### src/rtl/shift_div_pkg.sv
// shift_div_pkg -- shared constants for the shift-subtract divider.
//   S_IDLE/S_RUN/S_DONE : FSM state encodings
//   DEF_WIDTH           : default operand width
//   DBZ_FILL            : fill bit for the divide-by-zero quotient (all ones)
package shift_div_pkg;
   localparam int         DEF_WIDTH = 8;
   localparam logic [1:0] S_IDLE    = 2'd0;
   localparam logic [1:0] S_RUN     = 2'd1;
   localparam logic [1:0] S_DONE    = 2'd2;
   localparam logic       DBZ_FILL  = 1'b1;
endpackage

### src/rtl/shift_div_step.sv
// shift_div_step -- one combinational restoring-division step.
//   rem_i      : current partial remainder (always < divisor, so WIDTH bits suffice)
//   quot_msb_i : next dividend bit shifted into the remainder
//   b_i        : divisor
//   rem_o      : next partial remainder
//   qbit_o     : quotient bit produced by this step
module shift_div_step #(
   parameter int WIDTH = 8
) (
   input  logic [WIDTH-1:0] rem_i,
   input  logic             quot_msb_i,
   input  logic [WIDTH-1:0] b_i,
   output logic [WIDTH-1:0] rem_o,
   output logic             qbit_o
);
   logic [WIDTH:0] shifted;
   logic [WIDTH:0] trial;

   always_comb begin
      shifted = {rem_i, quot_msb_i};
      trial   = shifted - {1'b0, b_i};
      // MSB clear means shifted >= b; the kept value is then < b and fits WIDTH bits
      qbit_o  = ~trial[WIDTH];
      rem_o   = qbit_o ? trial[WIDTH-1:0] : shifted[WIDTH-1:0];
   end
endmodule

### src/rtl/shift_div8.sv
// shift_div8 -- sequential restoring unsigned divider, one quotient bit per
// falling clock edge, with start/busy/done handshake.
//   clk, rst_n      : clock (falling-edge state updates), async active-low reset
//   start, a, b     : launch request, dividend, divisor (latched on accept)
//   busy            : divide in progress
//   done            : result valid and held
//   div_by_zero     : latched divisor was zero (valid with done)
//   q, r            : registered quotient and remainder
module shift_div8
   import shift_div_pkg::*;
#(
   parameter int WIDTH = DEF_WIDTH
) (
   input  logic             clk,
   input  logic             rst_n,
   input  logic             start,
   input  logic [WIDTH-1:0] a,
   input  logic [WIDTH-1:0] b,
   output logic             busy,
   output logic             done,
   output logic             div_by_zero,
   output logic [WIDTH-1:0] q,
   output logic [WIDTH-1:0] r
);
   localparam int CW = $clog2(WIDTH + 1);

   logic [1:0]       state_q, state_d;
   logic [CW-1:0]    cnt_q,   cnt_d;
   logic [WIDTH-1:0] rem_q,   rem_d;
   logic [WIDTH-1:0] quot_q,  quot_d;
   logic [WIDTH-1:0] b_q,     b_d;
   logic [WIDTH-1:0] q_q,     q_d;
   logic [WIDTH-1:0] r_q,     r_d;
   logic             dbz_q,   dbz_d;

   logic [WIDTH-1:0] step_rem;
   logic             step_qbit;
   logic [WIDTH-1:0] quot_next;

   shift_div_step #(.WIDTH(WIDTH)) u_step (
      .rem_i      (rem_q),
      .quot_msb_i (quot_q[WIDTH-1]),
      .b_i        (b_q),
      .rem_o      (step_rem),
      .qbit_o     (step_qbit)
   );

   // dividend bits leave the top of quot_q as quotient bits enter the bottom
   assign quot_next = {quot_q[WIDTH-2:0], step_qbit};

   always_comb begin
      state_d = state_q;
      cnt_d   = cnt_q;
      rem_d   = rem_q;
      quot_d  = quot_q;
      b_d     = b_q;
      q_d     = q_q;
      r_d     = r_q;
      dbz_d   = dbz_q;
      case (state_q)
         S_IDLE, S_DONE: begin
            if (start) begin
               b_d    = b;
               quot_d = a;
               rem_d  = '0;
               cnt_d  = '0;
               if (b == '0) begin
                  // zero divisor short-circuits straight to a held result
                  state_d = S_DONE;
                  q_d     = {WIDTH{DBZ_FILL}};
                  r_d     = a;
                  dbz_d   = 1'b1;
               end else begin
                  state_d = S_RUN;
                  dbz_d   = 1'b0;
               end
            end
         end
         S_RUN: begin
            rem_d  = step_rem;
            quot_d = quot_next;
            cnt_d  = cnt_q + CW'(1);
            if (cnt_q == CW'(WIDTH - 1)) begin
               state_d = S_DONE;
               q_d     = quot_next;
               r_d     = step_rem;
            end
         end
         default: state_d = S_IDLE;
      endcase
   end

   always_ff @(negedge clk or negedge rst_n) begin
      if (!rst_n) begin
         state_q <= S_IDLE;
         cnt_q   <= '0;
         rem_q   <= '0;
         quot_q  <= '0;
         b_q     <= '0;
         q_q     <= '0;
         r_q     <= '0;
         dbz_q   <= 1'b0;
      end else begin
         state_q <= state_d;
         cnt_q   <= cnt_d;
         rem_q   <= rem_d;
         quot_q  <= quot_d;
         b_q     <= b_d;
         q_q     <= q_d;
         r_q     <= r_d;
         dbz_q   <= dbz_d;
      end
   end

   assign busy        = (state_q == S_RUN);
   assign done        = (state_q == S_DONE);
   assign div_by_zero = dbz_q & done;
   assign q           = q_q;
   assign r           = r_q;
endmodule

### config.mk
export PLATFORM = asap7
export DESIGN_NAME = shift_div8
export DESIGN_NICKNAME = d
export VERILOG_FILES = /design/src/rtl/shift_div_pkg.sv /design/src/rtl/shift_div_step.sv /design/src/rtl/shift_div8.sv
export SDC_FILE = /design/constraint.sdc
export NUM_CORES = 1
export LEC_CHECK = 0
export BUFFER_PORTS_ARGS = -buffer_cell BUFx2_ASAP7_75t_R
export CORE_UTILIZATION = 50
export CORNER = BC
export DETAILED_ROUTE_END_ITERATION = 6
export HOLD_SLACK_MARGIN = 5.0
export PLACE_DENSITY_LB_ADDON = 0.05
export SYNTH_ARGS = -nofsm -noshare
export SYNTH_HDL_FRONTEND = slang
export SYNTH_SLANG_ARGS = --single-unit
### constraint.sdc
# times in ps, capacitances in fF
create_clock -name clk -period 755 [get_ports clk]
set_clock_uncertainty 20 [all_clocks]
set_input_delay 113.25 -clock clk [delete_from_list [all_inputs] [get_ports clk]]
set_output_delay 113.25 -clock clk [all_outputs]
set_load 3 [all_outputs]
After elaboration in Yosys (flattened, before gate mapping)
Index checks and enable logic that the tools add are counted.
{"block": "op_classes", "bitwise": 2, "shift": 0, "mux": 20, "addsub": 2, "n_eq_ne": 6, "n_lt_le_gt_ge": 0, "n_reduce_logical": 8, "n_div": 0, "mul": 0}
{"cell": "$mux 8", "count": 9}
{"cell": "$pmux 8 s2", "count": 4}
{"cell": "$sub 9x8->9", "count": 1}
{"cell": "$logic_not 8->1", "count": 1}
{"cell": "$pmux 4 s2", "count": 1}
{"cell": "$mux 2", "count": 3}
{"cell": "$reduce_and 2->1", "count": 3}
{"cell": "$add 4x1->4 const B", "count": 1}
{"cell": "$eq 4x3->1 const B", "count": 1}
{"cell": "$mux 4", "count": 1}
{"cell": "$ne 2x2->1 const B", "count": 2}
{"cell": "$pmux 2 s2", "count": 1}
{"cell": "$reduce_and 4->1", "count": 1}
{"cell": "$eq 2x1->1 const B", "count": 1}
{"cell": "$eq 2x2->1 const B", "count": 1}
{"cell": "$logic_not 2->1", "count": 1}
{"cell": "$ne 2x1->1 const B", "count": 1}
{"cell": "$reduce_bool 2->1", "count": 1}
{"cell": "$reduce_or 2->1", "count": 1}
{"cell": "$and 1x1->1", "count": 1}
{"cell": "$mux 1", "count": 1}
{"cell": "$not 1->1", "count": 1}
{"block": "totals", "register_bits": 47, "n_memories": 0, "latchBits": 0, "wordCells": 46, "mem_bits_ro": 0, "output_inout_bits": 19, "mem_bits_rw": 0, "inputBits": 19}

Logic depth before layout (Yosys ltp)
Gate-level depths: netlist of the first run.
{"block": "logic_depth", "word_depth": 4, "depth_mapped": 10}

Cells and area by module
From an unflattened synthesis of the first run, not the netlist that was laid out.
{"block": "unflattened", "hier_cells": 273, "area_unflattened_um2": 40.139}
{"module": "shift_div8", "area_per_inst_um2": 32.309, "cells_per_inst": 201, "instances": 1}
{"module": "shift_div_step", "area_per_inst_um2": 7.829, "cells_per_inst": 72, "instances": 1}

==> results of run 1 <==
[power by group]
part	internal, mW	switching [mW]
sequential	0.158	0.0403
combinational	0.204	0.200
clock	0.0600	0.0593
[worst max-delay path by stage]
stage,startpoint,end,slack (ps),cells after the start
after floorplan,b[6],r[3],60,8
after global placement,b[6],r[6],41,7
after detailed placement,b[6],r[4],35,7
after CTS,state_q[1],busy,36,3
after global routing,state_q[1],busy,24,3
final,state_q[1],busy,33,3
[routing by layer]
metal | vias up | part of all wire | track usage
M1 | 1214 | - | -
M2 | 1728 | 0.37 | 0.1885
M7 | - | 0 | 0
M6 | 0 | 0 | 0
M4 | 46 | 0.11 | 0.03636
M3 | 225 | 0.48 | 0.1581
M5 | 0 | 0.039 | 0.04012
[cells by family after synthesis]
logic type	synth area share
AND/OR/NAND/NOR	0.1980
AO/OA/AOI/OAI	0.2216
buffers and inverters	0.08406
flip-flops	0.4245
XOR/XNOR	0.05036
adder cells (fa/ha/maj)	0.02049
other	0.001042
[registers in the layout (all words and copies together), names as in the netlist]
name / count
q: 8
cnt_q: 4
r: 8
dbz_q: 1
state_q: 2
rem_q: 8
b_q: 8
quot_q: 8
[worst max-delay path, stage by stage, from the launching register on]
cell and delay (ps):
DFFASRHQNx1_ASAP7_75t_R 69, NAND2x2_ASAP7_75t_R 48, INVx1_ASAP7_75t_R 15, BUFx2_ASAP7_75t_R 21
[per-stage QoR]
step / hold slack, ps / instance area [µm²] / worst slack, ps
global placement: 24.34 / 47.21 / 40.64
global route: 25.98 / 50.51 / 24.20
finish: 24.17 / 50.51 / 33.00
floorplan: 21.83 / 43.99 / 60.49
detailed placement: 24.30 / 47.21 / 35.44
CTS: 24.42 / 50.51 / 35.97
[cell usage after synthesis, drive strengths merged (2+ instances only)]
cell | count | area, µm²
BUF | 17 | 1.750
AND2 | 21 | 1.895
DFFASRHQN | 47 | 17.82
AO21 | 22 | 1.925
XOR2 | 5 | 0.8019
OA211 | 2 | 0.2333
OAI21 | 4 | 0.4666
OR5 | 2 | 0.2333
MAJ | 5 | 0.6561
AO221 | 13 | 2.041
OA21 | 20 | 2.041
AND3 | 14 | 1.239
AO32 | 13 | 1.516
INV | 40 | 1.779
OR4 | 2 | 0.2187
OA22 | 2 | 0.2916
NAND2 | 19 | 1.720
XNOR2 | 8 | 1.312
NOR2 | 3 | 0.2624
OR3 | 13 | 1.152
OR2 | 3 | 0.2916
AND4 | 8 | 0.8456
[final cells by class]
type | count | area, µm² | share of cell area
repair buffers | 41 | 3.047 | 0.06033
well taps | 66 | 1.925 | 0.03811
inverters | 39 | 1.735 | 0.03435
tie cells | 47 | 2.056 | 0.04070
flip-flops and latches | 47 | 17.82 | 0.3528
clock buffers | 7 | 1.239 | 0.02454
clock inverters | 48 | 2.100 | 0.04157
multi-input cells | 187 | 20.59 | 0.4076
==> impl_metrics.toml, run 1 <==
[global_routing]
total_gr_overflow = 0
grt_first_pass_wirelength_um = 1383
grt_util_all_layers = 0.08559
grt_pass1_vias = 3136
grt_max_degree = 48

[place]
place_inst = 428
portBuffers = 37
dp.final_hpwl_um = 582.6
gp_routability_congestion = 0.5320

[setup_path]
worstPathArrival_ps = 589
timing.reg2reg.worst_path_depth = 9
worst-r2r-setup-slack_ps = 440
worstPathRequired_ps = 622
rr_endpoint = "r[4]"
reg2reg_from = "quot_q[7]"
critPathMaxFanout = 21
timing.critical_path.from_type = "register"
worstSetupEndpointType = "output port"
critPathKind = "reg2out"

[drt]
routed_via_density = 6.666
route.vias.total = 3213
length_of_routed_m4_wiring_um = 93
drtIter0Drc = 77
sum_of_routed_wire_segments_on_m2_um = 305
detail_route.wl_per_cell_um = 1.724
drt_drc_violations_left = 0
detailroute.wirelength.m3_um = 399
drt_pre_antenna_iters = 4
drt.antenna.violating_nets = 0
drt_wl_total_um = 831

[synthesis]
synthFlopType = "DFFASRHQNx1_ASAP7_75t_R"
synth_seq_area_share = 0.4245
syn_avg_cell_area_um2 = 0.1438
synth-async-reset-ratio = 1.000
synthDistinctLibCells = 44
synth.ff_latch_count = 47
summed_instance_area_of_the_synthesized_netlist_um2 = 41.98
syn-instance-count = 292
synthesis_warnings = 1

[sta]
finalSetupTns_ps = 0
transition_time_at_the_pin_with_the_least_slew_margin_ps = 159.8
slew_headroom = 0.5005
hold_viol_final = 0
slew_violations = 0
timing.final.setup_violations = 0
unrepaired_setup_endpoints_after_global_routing = "false"

[clock_network]
clk_pin_slew_worst_paths_ps = 12
cell_chosen_for_the_clock_root = "BUFx2_ASAP7_75t_R"
cts_hold_buf = 0
cts_resized = 0
tritoncts = "done"
cts_inserted_buffers = 5
clock-sinks = 47
post-cts-setup-buffer-count = 0
clockBufferDepth = 2
ctsHtreeMaxLevel = 2
worstSkewPairLatency_ps = 54

[power]
power_density_mw_per_mm2 = 14280
leakage_nw = 25.42
vdd_ir_drop_max_uv = 3358
total_power_uw = 721.5

[finish]
post_route_cells_drive_above_1_share = 0.3173
antennaDiodeCount = 0
final_net_count = 435
mostFrequentLayoutCells = "INVx1_ASAP7_75t_R (86), DFFASRHQNx1_ASAP7_75t_R (47), TIEHIx1_ASAP7_75t_R (47)"
leading_cell_type_in_the_layout_fill_and_taps_excluded = "INVx1_ASAP7_75t_R"
flow.area_growth_from_synthesis_pct = 20.32
layout.cells.non_filler = 482
postLayoutCoreUtil = 0.6211
fillCellCount = 472

[min_path]
worstHoldPathType = "reg2reg"
min_delay_path_depth = 1
holdCritStartpoint = "cnt_q[2]"
hold_endpoint = "cnt_q[2]"

[floorplanning]
initial_core_util = 0.5162
die-width_um = 11.16
row_count = 33
floorplan.core_area_um2 = 81.31
pin_count = 38
dieArea_um2 = 124.6
die_height_um = 11.16

[flow_run]
max_cap_viols = 0

[status]
status = "complete, no violations"
Note: power is estimated with default switching activity, not from simulation.
==> run 2: changes to the inputs <==
==> constraint.sdc (replaced) <==
# times in ps, capacitances in fF
create_clock -name clk -period 590 [get_ports clk]
set_clock_uncertainty 20 [all_clocks]
set_input_delay 88.5 -clock clk [delete_from_list [all_inputs] [get_ports clk]]
set_output_delay 88.5 -clock clk [all_outputs]
set_load 3 [all_outputs]
==> impl_metrics.toml, run 2 (same netlist as run 1, synthesis figures left out) <==
[status]
status = "complete, no violations"

[sta]
timing.final.ws_setup_ps = 16.29
transition_time_at_the_pin_with_the_least_slew_margin_ps = 159.1
slew_headroom = 0.5027
slew_violations = 0
timing.final.setup_violations = 0
hold_viol_final = 0
unrepaired_setup_endpoints_after_global_routing = "false"

[drt]
routed_via_density = 6.649
drt_drc_violations_left = 0
drtIter0Drc = 72
sum_of_routed_wire_segments_on_m2_um = 303
drt_pre_antenna_iters = 4
detailroute.wirelength.m3_um = 413
drt_wl_total_um = 833
length_of_routed_m4_wiring_um = 77
drt.antenna.violating_nets = 0
route.vias.total = 3238
detail_route.wl_per_cell_um = 1.710

[floorplanning]
die-width_um = 11.16
initial_core_util = 0.5162
die_height_um = 11.16
row_count = 33
floorplan.core_area_um2 = 81.31
dieArea_um2 = 124.6
pin_count = 38

[flow_run]
max_cap_viols = 0

[global_routing]
grt_util_all_layers = 0.08575
total_gr_overflow = 0
grt_max_degree = 48
grt_pass1_vias = 3261
grt_first_pass_wirelength_um = 1381

[setup_path]
critPathKind = "reg2out"
timing.critical_path.from_type = "register"
cp_num_buf_inv = 2
worstPathArrival_ps = 465
crit_family = "flip-flops"
largest_stage_delay_on_the_critical_path_ps = 48
critPathMaxFanout = 10
cell_chain_of_the_critical_path = "INVx3 -> OR2x2 -> NOR2x1 -> BUFx2"
worstSetupEndpointType = "output port"
timing.critical_path.slowest_stage_cell = "DFFASRHQNx1_ASAP7_75t_R"
worstPathRequired_ps = 482

[clock_network]
worstSkewPairLatency_ps = 54
clk_pin_slew_worst_paths_ps = 11
cts_hold_buf = 0
cts_inserted_buffers = 5
ctsHtreeMaxLevel = 2
clockBufferDepth = 2
cell_chosen_for_the_clock_root = "BUFx2_ASAP7_75t_R"
cts_resized = 0
clock-sinks = 47
tritoncts = "done"

[place]
dp_slack_ps = -7.706
place_area_um2 = 47.62
dp.final_hpwl_um = 581.2
portBuffers = 37
gp_routability_congestion = 0.5503

[finish]
antennaDiodeCount = 0
flow.area_growth_from_synthesis_pct = 20.67
multi_input_comb_area_um2 = 20.59
sequential_cell_area_um2 = 17.82
final_net_count = 441
leading_cell_type_in_the_layout_fill_and_taps_excluded = "INVx1_ASAP7_75t_R"
fillCellCount = 474
mostFrequentLayoutCells = "INVx1_ASAP7_75t_R (86), DFFASRHQNx1_ASAP7_75t_R (47), TIEHIx1_ASAP7_75t_R (47)"
final_cell_area_um2 = 50.65
post_route_cells_drive_above_1_share = 0.3254
postLayoutCoreUtil = 0.6229

[min_path]
worstHoldPathType = "reg2reg"

[power]
total_power_uw = 907.1
power_density_mw_per_mm2 = 17910
vdd_ir_drop_max_uv = 4217
leakage_nw = 25.71
-- run 2: changes by cell type in the layout (fill, tap and decap cells not counted) --
cell                before  now
BUFx3_ASAP7_75t_R        4    9
BUFx24_ASAP7_75t_R       2    1
BUFx6f_ASAP7_75t_R       0    1
-- run 2: area by class of cell --
cell class / count / area share
multi-input combinational: 187 / 0.4064
tap: 66 / 0.03800
tie: 47 / 0.04059
timing repair buffer: 47 / 0.07168
clock buffer: 6 / 0.01583
clock inverter: 48 / 0.04145
sequential: 47 / 0.3518
inverter: 39 / 0.03425
-- run 2: path summary, 6_finish.rpt --
path                            cells after the start  startpoint  slack (ps)          end
worst max-delay path                                4  state_q[0]          16  div_by_zero
min in group asynchronous                           1       rst_n         338     cnt_q[2]
worst min-delay path                                1    cnt_q[2]          26     cnt_q[2]
worst min register to register                      1    cnt_q[2]          26     cnt_q[2]
worst max register to register                      9   quot_q[7]         273         r[4]
max in group asynchronous                           1       rst_n         174         r[5]
-- run 2: repair_timing --
item                       CTS  global route
setup buffers                0             2
setup endpoints to repair    0             1
hold endpoints to repair     0             0
-- run 2: worst register-to-register path, stage delays in order (launching register included) --
cell                     delay, ps
DFFASRHQNx1_ASAP7_75t_R         49
INVx1_ASAP7_75t_R               19
NOR2x1_ASAP7_75t_R              16
FAx1_ASAP7_75t_R                24
MAJx2_ASAP7_75t_R               26
OA211x2_ASAP7_75t_R             27
OR4x2_ASAP7_75t_R               38
NAND3x2_ASAP7_75t_R             27
AND4x2_ASAP7_75t_R              36
AO221x1_ASAP7_75t_R             15
-- run 2: per-stage QoR --
stage / cells / TNS (ps) / hold WS (ps)
after detailed placement: 432 / -35.67 / 25.78
after global placement: 432 / -3.400 / 24.37
after CTS: 485 / 0 / 25.91
after floorplan: 338 / 0 / 21.83
final: 487 / 0 / 26.01
after global routing: 487 / 0 / 28.28
-- run 2: per-layer routing --
metal	vias to the layer above	share of wire	track usage
M6	0	0	0
M1	1225	-	-
M2	1756	0.36	0.1721
M3	207	0.50	0.1716
M5	0	0.047	0.04214
M4	50	0.092	0.03539
M7	-	0	0
-- run 2: report_power, final --
group	switching, mW	leakage [nW]	internal, mW
registers	0.0482	5.56	0.202
logic	0.261	18.7	0.268
clock network	0.0739	1.46	0.0538
total	0.383	25.7	0.524
==> run 3: changes to the inputs <==
--- a/config.mk
+++ b/config.mk
@@ -13,4 +13,6 @@
 export PLACE_DENSITY_LB_ADDON = 0.05
 export SYNTH_ARGS = -nofsm -noshare
 export SYNTH_HDL_FRONTEND = slang
+export SYNTH_HIERARCHICAL = 1
+export SYNTH_MINIMUM_KEEP_SIZE = 0
 export SYNTH_SLANG_ARGS = --single-unit
==> impl_metrics.toml, run 3 <==
[synthesis]
syn_avg_cell_area_um2 = 0.1470
yosysTopAreaCell = "DFFASRHQNx1_ASAP7_75t_R"
synthDistinctLibCells = 39
synth_fa_ha_area_frac = 0.01998
synthMostInstantiatedCell = "INVx1_ASAP7_75t_R"
synth_area_leaders = "DFFASRHQNx1_ASAP7_75t_R (44%), INVx1_ASAP7_75t_R (5.9%), AOI21x1_ASAP7_75t_R (4.6%)"
summed_instance_area_of_the_synthesized_netlist_um2 = 40.14
synth-async-reset-ratio = 1.000
combinational_family_with_the_most_area_after_synthesis = "compound AO/OA/AOI/OAI gates"
complex_gate_fraction_of_the_synthesized_area = 0.2597
synth.ff_latch_count = 47
synth_seq_area_share = 0.4439
synthesis_warnings = 33
ys_top_cells_by_count = "INVx1_ASAP7_75t_R (54), DFFASRHQNx1_ASAP7_75t_R (47), AOI21x1_ASAP7_75t_R (16)"
synth_top_area_frac = 0.4439
syn-instance-count = 273
post_synth_xor_area_fraction = 0.05231
synth_simple_gate_area_share = 0.1329
synthFlopType = "DFFASRHQNx1_ASAP7_75t_R"

[sta]
slew_violations = 0
timing.final.setup_violations = 0
transition_time_at_the_pin_with_the_least_slew_margin_ps = 157.7
slew_headroom = 0.5071
unrepaired_setup_endpoints_after_global_routing = "false"
hold_viol_final = 0
finalSetupTns_ps = 0

[drt]
drtIter0Drc = 123
detail_route.wl_per_cell_um = 1.577
drt_wl_total_um = 741
route.vias.total = 2918
routed_via_density = 6.209
drt_pre_antenna_iters = 3
drt.antenna.violating_nets = 0
drt_drc_violations_left = 0

[clock_network]
worstSkewPairLatency_ps = 55
tritoncts = "done"
cts_inserted_buffers = 5
ctsHtreeMaxLevel = 2
clk_pin_slew_worst_paths_ps = 12
cts_resized = 0
cell_chosen_for_the_clock_root = "BUFx2_ASAP7_75t_R"
clock-sinks = 47
clockBufferDepth = 2

[setup_path]
largest_stage_delay_on_the_critical_path_ps = 54
worstPathArrival_ps = 470
timing.critical_path.from_type = "register"
timing.reg2reg.worst_path_depth = 11
worstPathRequired_ps = 482
worstSetupEndpointType = "output port"
worst-r2r-setup-slack_ps = 278
critPathMaxFanout = 10
rr_endpoint = "r[6]"
critPathKind = "reg2out"
cell_chain_of_the_critical_path = "NAND2x1 -> INVx2 -> BUFx2"
reg2reg_from = "quot_q[7]"
timing.critical_path.slowest_stage_cell = "DFFASRHQNx1_ASAP7_75t_R"

[floorplanning]
die_height_um = 10.96
row_count = 32
pin_count = 38
die-width_um = 10.96
dieArea_um2 = 120.1
floorplan.core_area_um2 = 76.98
initial_core_util = 0.5214

[flow_run]
max_cap_viols = 0

[place]
gp_routability_congestion = 0.5614
dp.final_hpwl_um = 560.2
place_inst = 414
portBuffers = 37

[global_routing]
grt_first_pass_wirelength_um = 1227
total_gr_overflow = 0
grt_max_degree = 48
grt_pass1_vias = 2761
grt_util_all_layers = 0.07801

[power]
switching_share = 0.4160
leakage_nw = 24.39
sequentialPowerShare = 0.286
power.net_switching_uw = 365.4
power_frac_comb = 0.548
vdd_ir_drop_max_uv = 4313
intPower_uw = 513.0
power_density_mw_per_mm2 = 17770
pwr-share-clk = 0.166

[finish]
mostFrequentLayoutCells = "INVx1_ASAP7_75t_R (100), DFFASRHQNx1_ASAP7_75t_R (47), TIEHIx1_ASAP7_75t_R (47)"
flow.area_growth_from_synthesis_pct = 23.17
fillCellCount = 459
leading_cell_type_in_the_layout_fill_and_taps_excluded = "INVx1_ASAP7_75t_R"
post_route_cells_drive_above_1_share = 0.2906
final_net_count = 426
layout.cells.non_filler = 470
antennaDiodeCount = 0

[min_path]
holdCritStartpoint = "quot_q[1]"
min_delay_path_depth = 1
worstHoldPathType = "reg2reg"
hold_endpoint = "quot_q[2]"

[status]
status = "complete, no violations"
[run 3: changes by cell type after synthesis, sizes merged, moves of 10 or more]
| cell | change |
|---|---|
| AND2 | -10 |
| AO21 | -13 |
| AO221 | -10 |
| AOI21 | +15 |
| INV | +15 |
| OA211 | +10 |
[run 3: final cells by class]
| cell class | instances | area (µm²) | share of cell area |
|---|---|---|---|
| inverter | 54 | 2.377 | 0.04807 |
| clock inverter | 48 | 2.406 | 0.04866 |
| multi-input combinational | 160 | 18.66 | 0.3775 |
| tap | 64 | 1.866 | 0.03775 |
| clock buffer | 7 | 1.035 | 0.02094 |
| timing repair buffer | 43 | 3.222 | 0.06517 |
| sequential | 47 | 17.82 | 0.3604 |
| tie | 47 | 2.056 | 0.04158 |
[run 3: worst max-delay path, delay by kind of cell (launching register included)]
| family | cells | cell delay [ps] |
|---|---|---|
| buf+inv | 2 | 45 |
| flops | 1 | 54 |
| simple gates | 1 | 19 |
[run 3: kinds of logic after synthesis]
| family | count (synthesis) |
|---|---|
| xor gates and xnor gates | 13 |
| buffers and inverters | 65 |
| other | 1 |
| and+or+nand+nor | 55 |
| adders and majority gates | 5 |
| AOI/OAI and AO/OA | 87 |
| DFF | 47 |
[run 3: worst max-delay path by stage]
| stage | depth (start not counted) | slack (ps) | to | from |
|---|---|---|---|---|
| 2_1_floorplan | 6 | 49 | q[0] | b[2] |
| 4_1_cts | 3 | 12 | busy | state_q[1] |
| 5_1_grt | 3 | 2 | busy | state_q[1] |
| 6_report | 3 | 12 | busy | state_q[1] |
| 3_3_place_gp | 3 | 56 | busy | state_q[1] |
| 3_5_place_dp | 3 | 54 | busy | state_q[1] |
[run 3: per-stage QoR]
stage	total power, mW	worst slack, ps	instance area [µm²]	utilization	hold WS, ps
final	0.8784	11.80	49.44	0.6422	15.55
after global placement	0.7535	55.97	45.87	0.5958	18.13
after detailed placement	0.7563	54.22	45.87	0.5958	18.75
after CTS	0.8808	12.49	49.44	0.6422	16.33
after floorplan	0.6933	49.23	42.15	-	16.91
after global routing	0.9163	1.815	49.44	0.6422	18.50
[run 3: power groups by stage]
stage | sequential [mW] | combinational (mW) | clock, mW
after global placement | 0.257 | 0.473 | 0.0243
after global routing | 0.255 | 0.503 | 0.158
after detailed placement | 0.257 | 0.475 | 0.0243
after CTS | 0.252 | 0.482 | 0.147
final | 0.252 | 0.481 | 0.145
after floorplan | 0.249 | 0.420 | 0.0243
[run 3: what timing repair did]
| action | in CTS | in global routing |
|---|---|---|
| endpoints found under the setup margin | 1 | 0 |
| setup buffers | 2 | 0 |
| hold buffers | 0 | 0 |
[run 3: per-layer routing]
layer / global-route usage / up-vias / wire length [µm]
M1: - / 1135 / -
M2: 0.1743 / 1575 / 296
M3: 0.1427 / 175 / 347
M4: 0.03589 / 33 / 71
M5: 0.03347 / 0 / 25
M6: 0 / 0 / 0
M7: 0 / - / 0
